File: src/rtl/instr_encoder_if.sv
// Field/word handshake bundle for the RV32I instruction encoder.
// master drives fields and accepts words; slave is the encoder.
interface instr_encoder_if #(
    parameter int unsigned CNT_W = 16
);
    logic             in_valid_i;
    logic             in_ready_o;
    logic [4:0]       opcode_i;
    logic [4:0]       rd_i;
    logic [4:0]       rs1_i;
    logic [4:0]       rs2_i;
    logic [2:0]       funct3_i;
    logic [6:0]       funct7_i;
    logic [31:0]      imm_i;
    logic             out_valid_o;
    logic             out_ready_i;
    logic [31:0]      instr_o;
    logic             err_o;
    logic [CNT_W-1:0] err_cnt_o;

    modport master (
        output in_valid_i, opcode_i, rd_i, rs1_i, rs2_i, funct3_i, funct7_i, imm_i,
        output out_ready_i,
        input  in_ready_o, out_valid_o, instr_o, err_o, err_cnt_o
    );

    modport slave (
        input  in_valid_i, opcode_i, rd_i, rs1_i, rs2_i, funct3_i, funct7_i, imm_i,
        input  out_ready_i,
        output in_ready_o, out_valid_o, instr_o, err_o, err_cnt_o
    );
endinterface

File: src/rtl/instr_encoder.sv
// Two-stage RV32I instruction encoder: range-checks the immediate in S1,
// scatters it into the instruction word in S2, counts erroneous words.
module instr_encoder #(
    parameter int unsigned CNT_W = 16
) (
    input logic            clk_i,
    input logic            rst_ni,
    instr_encoder_if.slave bus
);

    localparam logic [4:0] OPCODE_LOAD   = 5'b00000;
    localparam logic [4:0] OPCODE_OP_IMM = 5'b00100;
    localparam logic [4:0] OPCODE_AUIPC  = 5'b00101;
    localparam logic [4:0] OPCODE_STORE  = 5'b01000;
    localparam logic [4:0] OPCODE_OP     = 5'b01100;
    localparam logic [4:0] OPCODE_LUI    = 5'b01101;
    localparam logic [4:0] OPCODE_BRANCH = 5'b11000;
    localparam logic [4:0] OPCODE_JALR   = 5'b11001;
    localparam logic [4:0] OPCODE_JAL    = 5'b11011;

    localparam logic [CNT_W-1:0] CNT_MAX = '1;

    function automatic logic is_shift(input logic [2:0] f3);
        return (f3 == 3'b001) || (f3 == 3'b101);
    endfunction

    // 1 when the opcode is illegal or the immediate does not fit its format
    function automatic logic imm_err(input logic [4:0] op, input logic [2:0] f3,
                                     input logic [31:0] x);
        logic err;
        logic i_bad;
        i_bad = (x[31:11] != {21{x[11]}});
        err   = 1'b1;
        case (op)
            OPCODE_LUI, OPCODE_AUIPC:              err = (x[11:0] != 12'h000);
            OPCODE_JAL:                            err = (x[31:20] != {12{x[20]}}) | x[0];
            OPCODE_JALR, OPCODE_LOAD, OPCODE_STORE: err = i_bad;
            OPCODE_OP_IMM:                         err = is_shift(f3) ? (x[31:5] != 27'd0) : i_bad;
            OPCODE_BRANCH:                         err = (x[31:12] != {20{x[12]}}) | x[0];
            OPCODE_OP:                             err = 1'b0;
            default:                               err = 1'b1;
        endcase
        return err;
    endfunction

    function automatic logic [31:0] pack(input logic [4:0] op, input logic [4:0] rd,
                                         input logic [4:0] rs1, input logic [4:0] rs2,
                                         input logic [2:0] f3, input logic [6:0] f7,
                                         input logic [31:0] x);
        logic [31:0] w;
        logic [6:0]  o;
        o = {op, 2'b11};
        w = 32'h0000_0000;
        case (op)
            OPCODE_LUI, OPCODE_AUIPC: w = {x[31:12], rd, o};
            OPCODE_JAL:               w = {x[20], x[10:1], x[11], x[19:12], rd, o};
            OPCODE_JALR, OPCODE_LOAD: w = {x[11:0], rs1, f3, rd, o};
            OPCODE_OP_IMM:            w = is_shift(f3) ? {f7, x[4:0], rs1, f3, rd, o}
                                                       : {x[11:0], rs1, f3, rd, o};
            OPCODE_BRANCH:            w = {x[12], x[10:5], rs2, rs1, f3, x[4:1], x[11], o};
            OPCODE_STORE:             w = {x[11:5], rs2, rs1, f3, x[4:0], o};
            OPCODE_OP:                w = {f7, rs2, rs1, f3, rd, o};
            default:                  w = 32'h0000_0000;
        endcase
        return w;
    endfunction

    logic             s1_valid;
    logic [4:0]       s1_op;
    logic [4:0]       s1_rd;
    logic [4:0]       s1_rs1;
    logic [4:0]       s1_rs2;
    logic [2:0]       s1_f3;
    logic [6:0]       s1_f7;
    logic [31:0]      s1_imm;
    logic             s1_err;

    logic             s2_valid;
    logic [31:0]      s2_instr;
    logic             s2_err;
    logic [CNT_W-1:0] err_cnt_q;

    logic s2_adv_c;
    logic in_fire_c;
    logic out_fire_c;

    assign s2_adv_c   = !s2_valid || bus.out_ready_i;
    assign in_fire_c  = bus.in_valid_i && bus.in_ready_o;
    assign out_fire_c = s2_valid && bus.out_ready_i;

    assign bus.in_ready_o  = rst_ni && (!s1_valid || s2_adv_c);
    assign bus.out_valid_o = s2_valid;
    assign bus.instr_o     = s2_instr;
    assign bus.err_o       = s2_err;
    assign bus.err_cnt_o   = err_cnt_q;

    // S1 payload: captured fields plus the range verdict
    always_ff @(posedge clk_i) begin
        if (in_fire_c) begin
            s1_op  <= bus.opcode_i;
            s1_rd  <= bus.rd_i;
            s1_rs1 <= bus.rs1_i;
            s1_rs2 <= bus.rs2_i;
            s1_f3  <= bus.funct3_i;
            s1_f7  <= bus.funct7_i;
            s1_imm <= bus.imm_i;
            s1_err <= imm_err(bus.opcode_i, bus.funct3_i, bus.imm_i);
        end
    end

    // Stage valids, S2 word and the saturating error counter
    always_ff @(posedge clk_i) begin
        if (!rst_ni) begin
            s1_valid  <= 1'b0;
            s2_valid  <= 1'b0;
            s2_instr  <= 32'h0000_0000;
            s2_err    <= 1'b0;
            err_cnt_q <= '0;
        end else begin
            if (in_fire_c) begin
                s1_valid <= 1'b1;
            end else if (s2_adv_c) begin
                s1_valid <= 1'b0;
            end

            if (s2_adv_c) begin
                s2_valid <= s1_valid;
                if (s1_valid) begin
                    s2_instr <= s1_err ? 32'h0000_0000
                                       : pack(s1_op, s1_rd, s1_rs1, s1_rs2, s1_f3, s1_f7, s1_imm);
                    s2_err   <= s1_err;
                end
            end

            if (out_fire_c && s2_err && (err_cnt_q != CNT_MAX)) begin
                err_cnt_q <= err_cnt_q + CNT_W'(1);
            end
        end
    end

endmodule

File: src/flat_wrapper.sv
// flat-port wrapper written by rule: the top's interface ports become plain ports
module instr_encoder_flat 
#(
    parameter int unsigned CNT_W = 16
)
  (clk_i, rst_ni, bus_in_valid_i, bus_opcode_i, bus_rd_i, bus_rs1_i, bus_rs2_i, bus_funct3_i, bus_funct7_i, bus_imm_i, bus_out_ready_i, bus_in_ready_o, bus_out_valid_o, bus_instr_o, bus_err_o, bus_err_cnt_o);
  instr_encoder_if #(.CNT_W(CNT_W)) bus_i ();
  input logic clk_i;
  input logic rst_ni;
  input wire logic [$bits(bus_i.in_valid_i)-1:0] bus_in_valid_i;
  input wire logic [$bits(bus_i.opcode_i)-1:0] bus_opcode_i;
  input wire logic [$bits(bus_i.rd_i)-1:0] bus_rd_i;
  input wire logic [$bits(bus_i.rs1_i)-1:0] bus_rs1_i;
  input wire logic [$bits(bus_i.rs2_i)-1:0] bus_rs2_i;
  input wire logic [$bits(bus_i.funct3_i)-1:0] bus_funct3_i;
  input wire logic [$bits(bus_i.funct7_i)-1:0] bus_funct7_i;
  input wire logic [$bits(bus_i.imm_i)-1:0] bus_imm_i;
  input wire logic [$bits(bus_i.out_ready_i)-1:0] bus_out_ready_i;
  output wire logic [$bits(bus_i.in_ready_o)-1:0] bus_in_ready_o;
  output wire logic [$bits(bus_i.out_valid_o)-1:0] bus_out_valid_o;
  output wire logic [$bits(bus_i.instr_o)-1:0] bus_instr_o;
  output wire logic [$bits(bus_i.err_o)-1:0] bus_err_o;
  output wire logic [$bits(bus_i.err_cnt_o)-1:0] bus_err_cnt_o;
  assign bus_i.in_valid_i = bus_in_valid_i;
  assign bus_i.opcode_i = bus_opcode_i;
  assign bus_i.rd_i = bus_rd_i;
  assign bus_i.rs1_i = bus_rs1_i;
  assign bus_i.rs2_i = bus_rs2_i;
  assign bus_i.funct3_i = bus_funct3_i;
  assign bus_i.funct7_i = bus_funct7_i;
  assign bus_i.imm_i = bus_imm_i;
  assign bus_i.out_ready_i = bus_out_ready_i;
  assign bus_in_ready_o = bus_i.in_ready_o;
  assign bus_out_valid_o = bus_i.out_valid_o;
  assign bus_instr_o = bus_i.instr_o;
  assign bus_err_o = bus_i.err_o;
  assign bus_err_cnt_o = bus_i.err_cnt_o;
  instr_encoder #(.CNT_W(CNT_W)) u_core (.clk_i(clk_i), .rst_ni(rst_ni), .bus(bus_i));
endmodule
File: config.mk
export PLATFORM = ihp-sg13g2
export DESIGN_NAME = instr_encoder_flat
export DESIGN_NICKNAME = d
export VERILOG_FILES = /design/src/rtl/instr_encoder_if.sv /design/src/rtl/instr_encoder.sv /design/src/flat_wrapper.sv
export SDC_FILE = /design/constraint.sdc
export NUM_CORES = 1
export LEC_CHECK = 0
export BUFFER_PORTS_ARGS = -buffer_cell sg13g2_buf_2
export CAP_MARGIN = 0
export CORE_AREA = 35 35 191 194
export CTS_CLUSTER_DIAMETER = 120
export DETAILED_ROUTE_END_ITERATION = 16
export DIE_AREA = 0 0 226 229
export SYNTH_ARGS = -nofsm -noshare
export SYNTH_HDL_FRONTEND = slang
export SYNTH_SLANG_ARGS = --single-unit
export TNS_END_PERCENT = 10
File: constraint.sdc
create_clock -name clk_i -period 3.4 [get_ports clk_i]
set_input_delay 0.34 -clock clk_i [delete_from_list [all_inputs] [get_ports clk_i]]
set_output_delay 0.34 -clock clk_i [all_outputs]
set_load 0.05 [all_outputs]
==> results of run 1 <==
report_power, final:
part	internal (µW)	switching [µW]
Combinational	123	138
Sequential	1930	52.2
Clock	1400	539
Total	3460	729
area by class of cell:
cell class	count	area (µm²)
fill	1332	10900
sequential	113	5536
multi-input combinational	349	3908
clock buffer	49	1504
timing repair buffer	146	1270
tie	113	820.1
inverter	15	83.46
clock inverter	15	81.65
per-stage QoR:
step	worst slack (ps)	utilization [%]	area [µm²]	cells
finish	1867	54.78	13200	800
global route	1736	54.78	13200	800
CTS	1864	54.78	13200	800
detailed placement	1696	48.20	11620	736
global placement	1730	48.20	11620	736
floorplan	1906	-	10790	627
how the worst min path moves through the flow:
| stage | to | slack, ps |
|---|---|---|
| 5_1_grt | u_core.s1_rs1[0] | 130 |
| 4_1_cts | u_core.s1_valid | 140 |
| 2_1_floorplan | u_core.s1_imm[4] | 270 |
| 3_5_place_dp | u_core.bus.instr_o[26] | 290 |
| 3_3_place_gp | u_core.bus.instr_o[3] | 280 |
| 6_report | u_core.s1_valid | 150 |
worst max-delay path: stages (launching register included):
cell	delay, ps
dfrbpq_1	190
nor2b_1	160
a21oi_1	110
nand2_1	70
buf_1	180
buf_1	230
buf_1	250
mux2_1	210
placed cells by master, fill, tap and decap left out, types with 4 or more instances in the layout:
| cell type | netlist | layout |
|---|---|---|
| nand2b_1 | 4 | 4 |
| mux2_1 | 63 | 63 |
| buf_16 | 0 | 16 |
| buf_1 | 12 | 30 |
| a22oi_1 | 36 | 36 |
| a21oi_1 | 17 | 17 |
| and3_1 | 5 | 5 |
| o21ai_1 | 29 | 29 |
| a21o_1 | 11 | 11 |
| nor3_1 | 10 | 10 |
| and2_1 | 18 | 18 |
| nor2b_1 | 8 | 8 |
| nor2_1 | 32 | 32 |
| nand4_1 | 12 | 12 |
| dfrbpq_1 | 113 | 113 |
| tiehi | 1 | 113 |
| inv_1 | 14 | 29 |
| nor4_1 | 7 | 7 |
| nand2_1 | 46 | 46 |
| buf_2 | 13 | 116 |
| xor2_1 | 11 | 11 |
| nand3_1 | 20 | 20 |
| buf_8 | 7 | 33 |
per-layer routing:
| layer | share of wire, % | track usage (%) | vias to the layer above |
|---|---|---|---|
| Metal5 | 0 | 0 | - |
| Metal4 | 2.4 | 0.008388 | 0 |
| Metal3 | 44 | 9.410 | 79 |
| Metal2 | 54 | 14.42 | 1905 |
| Metal1 | - | - | 2359 |
registers in the layout, summed over array words and instances, names as in the netlist:
signal,cells
u_core.s1_rd,5
u_core.s1_err,1
u_core.s1_imm,32
u_core.bus.instr_o,31
u_core.s1_rs2,5
u_core.s1_valid,1
u_core.bus.out_valid_o,1
u_core.s1_f3,3
u_core.s1_op,5
u_core.s1_f7,7
u_core.bus.err_o,1
u_core.s1_rs1,5
u_core.bus.err_cnt_o,16
Yosys cell counts (all sizes together):
| master | n | share of area (%) |
|---|---|---|
| dfrbpq | 113 | 55 |
| and4 | 2 | 0.29 |
| mux2 | 63 | 11 |
| tiehi | 1 | 0.073 |
| inv | 15 | 0.84 |
| or2 | 3 | 0.29 |
| nand2 | 47 | 3.5 |
| a21o | 11 | 1.4 |
| nand4 | 12 | 1.3 |
| xnor2 | 1 | 0.15 |
| a22oi | 36 | 3.9 |
| nor2b | 10 | 0.98 |
| xor2 | 11 | 1.6 |
| nand2b | 4 | 0.36 |
| nor4 | 9 | 1.2 |
| and3 | 5 | 0.64 |
| and2 | 18 | 1.6 |
| nor3 | 11 | 1.1 |
| or4 | 2 | 0.29 |
| nand3 | 20 | 1.8 |
| a21oi | 17 | 1.5 |
| nor2 | 33 | 2.4 |
| a221oi | 2 | 0.29 |
| or3 | 2 | 0.25 |
| o21ai | 29 | 2.6 |
| nand3b | 1 | 0.13 |
| buf | 37 | 4.4 |
logic make-up (layout without fill, tap and decap cells):
kind of cell | after synthesis | count (layout) | synth area share [%]
flops | 113 | 113 | 55.49
simple gates | 179 | 179 | 16.17
mux | 63 | 63 | 11.46
compound gates | 95 | 95 | 9.789
other cells | 1 | 113 | 0.07275
buf+inv | 52 | 225 | 5.274
xor+xnor | 12 | 12 | 1.746
==> flow_summary.toml, run 1 <==
[setup_path]
cp.required_ps = 3640
crit_start = "u_core.bus.out_valid_o"
end_kind = "register"
reg2regPathDepth = 7
endpoint = "u_core.s1_imm[15]"
worst-setup-path-type = "reg -> reg"
timing.rr.end = "u_core.s1_imm[15]"
worstPathMaxFanout = 8
r2r-start = "u_core.bus.out_valid_o"
r2r_slack_ps = 1870
crit_path_start_kind = "register"
cp.arrival_ps = 1770

[timing]
period_minus_slack_ps = 1533
skew_ps = 11.99
finalHoldViolCount = 0
rsz0062_at_grt = "false"
min_period_over_period_pct = 45.09
tightest_slew_ps = 357.2
hold_slack_ps = 151.7
setup_violations = 0
setup_tns_ps = 0
relSlewSlack_pct = 85.76
fmax_mhz = 652.3
drv_slew = 0
drv_fanout = 1

[die]
tapCellCount = 0
start_util_pct = 41.40
rows = 41
io_pins = 117
die_x_um = 226
dieArea_mm2 = 0.05175
die_y_um = 229
core-area_mm2 = 0.02410

[drt]
wire_per_inst_um = 28.46
dr.first_iter.drc_count = 215
wl_um = 22770
metal4_wirelength_um = 548
drc = 0
via_per_inst = 5.429
antenna_left = 0
dr.pass1.iters = 4
wl_metal2_um = 12200
vias = 4343
wl_metal3_um = 10020

[min_path]
min-delay-start = "bus_in_valid_i"
min_path_cells = 3
hp-class = "in -> reg"

[finish]
area_growth_pct = 32.33
insertedDiodeCount = 0
drive_above_1_share_pct = 21.75
layout.nets = 853

[clocking]
clock-sinks = 113
cts_root_buffer = "buf_8"
numCtsBuffers = 49
htreeDepth = 5
clkLatencyLatePin_ps = 370
tritoncts = "built"
hold_buffers = 0
cts_setup_buffers = 0
cts.clk_slew.worst_paths_ps = 30
clockBufferDepth = 3
cts-resized-gates = 0

[logic_synthesis]
synthCells = 515
ys_seq_area_share_pct = 55.49
avgSynthCellArea_um2 = 19.37
syn_area_mm2 = 0.009977
ys_warn_count = 1
synth-seq-cells = 113
synth.distinct_cells = 37

[global_routing]
grt_pass1_vias = 4545
grt_usage_pct = 5.825
grt_pass1_wl_um = 33370
grt_max_degree = 17
antenna_found_initial = 0
overflow = 0

[power]
power_density_mw_per_mm2 = 317.1
peakVddDrop_uv = 6006
p_leak_uw = 0.7665
power_uw = 4187

[place]
gp_congestion = 0.5347
dp_hpwl_um = 18680
port_buffers = 116

[run_status]
outcome = "complete, but fails checks"
violations = "fanout limit"

[run]
maxCapViolations = 0
(Power assumes the default switching activity.)
==> run 2: changes to the inputs <==
PLACE_DENSITY = 0.66   (was unset)
clock period = 1.3 ns   (was 3.4 ns; I/O delays follow)
==> run 2 against run 1 <==
The run still ends with fanout limit unresolved. Die area did not move. Sequential power increased to 2.6 times the previous value. Hold slack worse by 130 ps. Count of clock-buffer cells in the layout stayed put. Largest cell class unchanged.
==> flow_summary.toml, run 2 (synthesis gave the netlist of run 1 again) <==
[finish]
top_register = "u_core.s1_imm"
area_growth_pct = 46.10
layout.nets = 940
insertedDiodeCount = 0
largest_reg_flops = 32
mostFrequentLayoutCell = "buf_2"
layout_common_cells = "buf_2 (125), tiehi (113), dfrbpq_1 (109)"
final_cells = 887
drive_above_1_share_pct = 22.89

[setup_path]
crit_path_start_kind = "input port"
cp.required_ps = 1540
r2r_slack_ps = 70
end_kind = "register"
path_cells = "dlygate4sd3_1, buf_2, nor4_2, buf_2, nand3_1, nor4_2, o21ai_1, a221oi_1, a22oi_1"
worst-setup-path-type = "in -> reg"
worstPathMaxFanout = 3
max_stage_delay_ps = 360
cp.arrival_ps = 1500
slowest_stage = "dlygate4sd3_1"
r2r-start = "u_core.bus.err_cnt_o[2]"
crit_start = "bus_imm_i[28]"

[clocking]
clock-sinks = 113
htreeDepth = 5
tritoncts = "built"
clockBufferDepth = 3
clkLatencyLatePin_ps = 370
numCtsBuffers = 49
cts.clk_slew.worst_paths_ps = 20
cts_root_buffer = "buf_8"

[timing]
final.setup.worst_slack_ps = 42.67
skew_ps = 6.295
tightest_slew_ps = 256.6
setup_violations = 0
rsz0062_at_grt = "true"
fmax_mhz = 795.3
drv_slew = 0
period_minus_slack_ps = 1257
finalHoldViolCount = 0
relSlewSlack_pct = 89.77
min_period_over_period_pct = 96.72
drv_fanout = 1

[run]
maxCapViolations = 0

[drt]
dr.first_iter.drc_count = 260
wl_metal2_um = 13530
metal4_wirelength_um = 762
via_per_inst = 5.507
vias = 4885
wire_per_inst_um = 27.84
antenna_left = 0
wl_um = 24690
drc = 0
dr.pass1.iters = 4
wl_metal3_um = 10400

[power]
power_density_mw_per_mm2 = 765.2
pwr-share-seq_pct = 46.6
swShare_pct = 17.74
clkPwrFrac_pct = 45.7
power_uw = 11150
switchingPower_uw = 1978
intPower_uw = 9175
p_leak_uw = 0.7194
comb_power_share_pct = 7.7
peakVddDrop_uv = 23940

[place]
gp_congestion = 0.5256
port_buffers = 116
dp_hpwl_um = 18980
dp_cells = 756
post-place-ws_ps = -20.20

[die]
die_y_um = 229
die_x_um = 226
rows = 41
start_util_pct = 41.40
dieArea_mm2 = 0.05175
tapCellCount = 0
core-area_mm2 = 0.02410
io_pins = 117

[global_routing]
overflow = 0
grt_pass1_vias = 5051
grt_max_degree = 17
antenna_found_initial = 0
grt_usage_pct = 6.228
grt_pass1_wl_um = 35830

[run_status]
violations = "fanout limit"
outcome = "complete, but fails checks"

[min_path]
min-delay-start = "bus_out_ready_i"
hp-class = "in -> reg"
run 2: metrics by stage:
step	instance area, µm²	hold WS (ps)	setup TNS [ps]	utilization, %
final	14580	24.59	0	60.48
after global routing	14580	7.522	-47.07	60.48
after CTS	14460	1.298	0	60.01
after detailed placement	11870	294.0	-20.20	49.23
after global placement	11870	285.4	0	49.23
after floorplan	10800	224.5	-28.83	-
run 2: cell type report:
| type | instances | area (µm²) |
|---|---|---|
| repair buffers | 233 | 2560 |
| clock inverters | 15 | 81.65 |
| fillers | 1201 | 9526 |
| multi-input cells | 349 | 3984 |
| clock buffers | 49 | 1504 |
| inverters | 15 | 83.46 |
| flip-flops and latches | 113 | 5543 |
| tie cells | 113 | 820.1 |
run 2: worst max-delay path: cells and delay by family:
kind | cells | cell delay [ps]
AND/OR/NAND/NOR | 3 | 440
buffers and inverters | 3 | 570
AO/OA/AOI/OAI | 3 | 360
run 2: per-layer routing:
layer | GRT usage, % | share of wire (%)
Metal3 | 9.627 | 42
Metal5 | 0 | 0
Metal4 | 0.1845 | 3.1
Metal2 | 15.79 | 55
run 2: worst paths after layout:
| kind | to | cells past startpoint |
|---|---|---|
| max | u_core.s1_err | 9 |
| min | u_core.s1_valid | 4 |
| max reg2reg | u_core.bus.err_cnt_o[13] | 6 |
| min reg2reg | u_core.bus.instr_o[25] | 2 |
run 2: power by group through the flow:
stage | logic (µW) | clock network, µW | registers [µW]
finish | 853 | 5100 | 5200
CTS | 833 | 5150 | 5200
global placement | 693 | 0 | 5220
detailed placement | 710 | 0 | 5230
floorplan | 530 | 0 | 5180
global route | 931 | 5350 | 5230
run 2: repair_timing:
item / CTS / global route
resized for setup: 0 / 14
endpoints found under the hold margin: 63 / 0
setup buffers: 0 / 6
hold buffers: 62 / 0
setup endpoints to repair: 0 / 21
==> run 3: changes to the inputs <==
PLACE_DENSITY = 0.62   (was 0.66)
==> run 3 against run 2 <==
Sequential share of layout area increased by 0.13 points. Design area decreased by 0.41%. Clock skew decreased by 1.2 ps. Combinational power decreased by 0.5%. The flow still finishes with violations (fanout limit). Sequential cell count unchanged.
==> flow_summary.toml, run 3 (synthesis gave the netlist of run 1 again) <==
[run_status]
outcome = "complete, but fails checks"
violations = "fanout limit"

[finish]
layout.nets = 935
mostFrequentLayoutCell = "buf_2"
fillers = 1252
insertedDiodeCount = 0
seq_area_mm2 = 0.005539
top_register = "u_core.s1_imm"
largest_reg_flops = 32
final_cells = 882
layout_common_cells = "buf_2 (126), tiehi (113), dfrbpq_1 (111)"
area_growth_pct = 45.50
multi_input_area_mm2 = 0.003961
drive_above_1_share_pct = 22.34

[global_routing]
antenna_found_initial = 0
grt_pass1_vias = 4940
grt_pass1_wl_um = 35860
grt_usage_pct = 6.232
grt_max_degree = 17
overflow = 0

[timing]
setup_violations = 0
setup_tns_ps = 0
rsz0062_at_grt = "true"
finalHoldViolCount = 0
tightest_slew_ps = 238.3
skew_ps = 5.061
drv_slew = 0
min_period_over_period_pct = 93.20
relSlewSlack_pct = 90.50
drv_fanout = 1
fmax_mhz = 825.4
period_minus_slack_ps = 1212

[clocking]
clock-sinks = 113
tritoncts = "built"
clockBufferDepth = 3
clkLatencyLatePin_ps = 370
cts_root_buffer = "buf_8"
htreeDepth = 5
numCtsBuffers = 49
cts.clk_slew.worst_paths_ps = 30

[die]
die_y_um = 229
start_util_pct = 41.40
rows = 41
io_pins = 117
die_x_um = 226
tapCellCount = 0
dieArea_mm2 = 0.05175
core-area_mm2 = 0.02410

[setup_path]
path_depth = 9
path_buf_inv = 3
cp.required_ps = 1540
reg2regPathDepth = 6
crit_path_start_kind = "input port"
path_cells = "dlygate4sd3_1, buf_2, nor4_1, buf_1, nand3_1, nor4_2, o21ai_1, a221oi_1, a22oi_1"
max_stage_delay_ps = 370
end_kind = "register"
slowest_stage = "dlygate4sd3_1"
path_delay_family = "buffers and inverters"
worst-setup-path-type = "in -> reg"
worstPathMaxFanout = 3
cp.arrival_ps = 1460

[place]
dp_hpwl_um = 19020
port_buffers = 116
dp_cells = 753
gp_congestion = 0.5335

[drt]
via_per_inst = 5.390
dr.first_iter.drc_count = 299
wl_um = 24570
vias = 4754
dr.pass1.iters = 4
wire_per_inst_um = 27.86
drc = 0
antenna_left = 0

[power]
p_leak_uw = 0.7134
power_uw = 11160
power_density_mw_per_mm2 = 768.7
peakVddDrop_uv = 40740

[run]
maxCapViolations = 0

[min_path]
hp-class = "in -> reg"
min_path_cells = 4
[run 3: worst paths after layout]
| path | endpoint | slack [ps] | from |
|---|---|---|---|
| worst max-delay path | u_core.s1_err | 90 | bus_imm_i[29] |
| worst min-delay path | u_core.bus.out_valid_o | 40 | bus_out_ready_i |
| worst max register to register | u_core.bus.err_cnt_o[13] | 100 | u_core.bus.err_cnt_o[4] |
| worst min register to register | u_core.bus.instr_o[3] | 300 | u_core.bus.instr_o[3] |
[run 3: cell type report]
class	count	share of cell area, %
inverter	15	0.5749
clock inverter	15	0.5624
sequential	113	38.16
tie	113	5.649
multi-input combinational	349	27.28
timing repair buffer	228	17.41
clock buffer	49	10.36
[run 3: tightest hold or removal path, delay by kind of cell]
kind / cells / cell delay [ps]
compound gates: 1 / 90
simple gates: 1 / 50
buf+inv: 2 / 100
[run 3: where the power goes]
part / total (µW) / internal (µW) / switching [µW]
Clock: 5120 / 3670 / 1440
Combinational: 849 / 449 / 400
Sequential: 5190 / 5050 / 143
Total: 11200 / 9170 / 1990
[run 3: metrics by stage]
stage / setup WS [ps] / util [%] / hold slack (ps) / instance area (µm²)
detailed placement: 16.95 / 49.13 / 288.8 / 11840
global route: -39.19 / 60.23 / 37.06 / 14520
floorplan: -28.83 / - / 224.5 / 10800
global placement: 59.02 / 49.13 / 286.6 / 11840
finish: 88.43 / 60.23 / 43.86 / 14520
CTS: 33.09 / 59.91 / 0.07092 / 14440
[run 3: metal layers]
metal / up-vias / global-route usage (%) / routed length [µm]
Metal1: 2520 / - / -
Metal2: 2138 / 15.84 / 13550
Metal3: 94 / 9.600 / 10440
Metal4: 2 / 0.1845 / 583
Metal5: - / 0 / 5
[run 3: what timing repair did]
action / 4_1_cts / 5_1_grt
gates resized for setup: 0 / 6
hold endpoints to repair: 61 / 1
setup buffers: 0 / 2
hold buffers: 62 / 1
endpoints found under the setup margin: 0 / 20
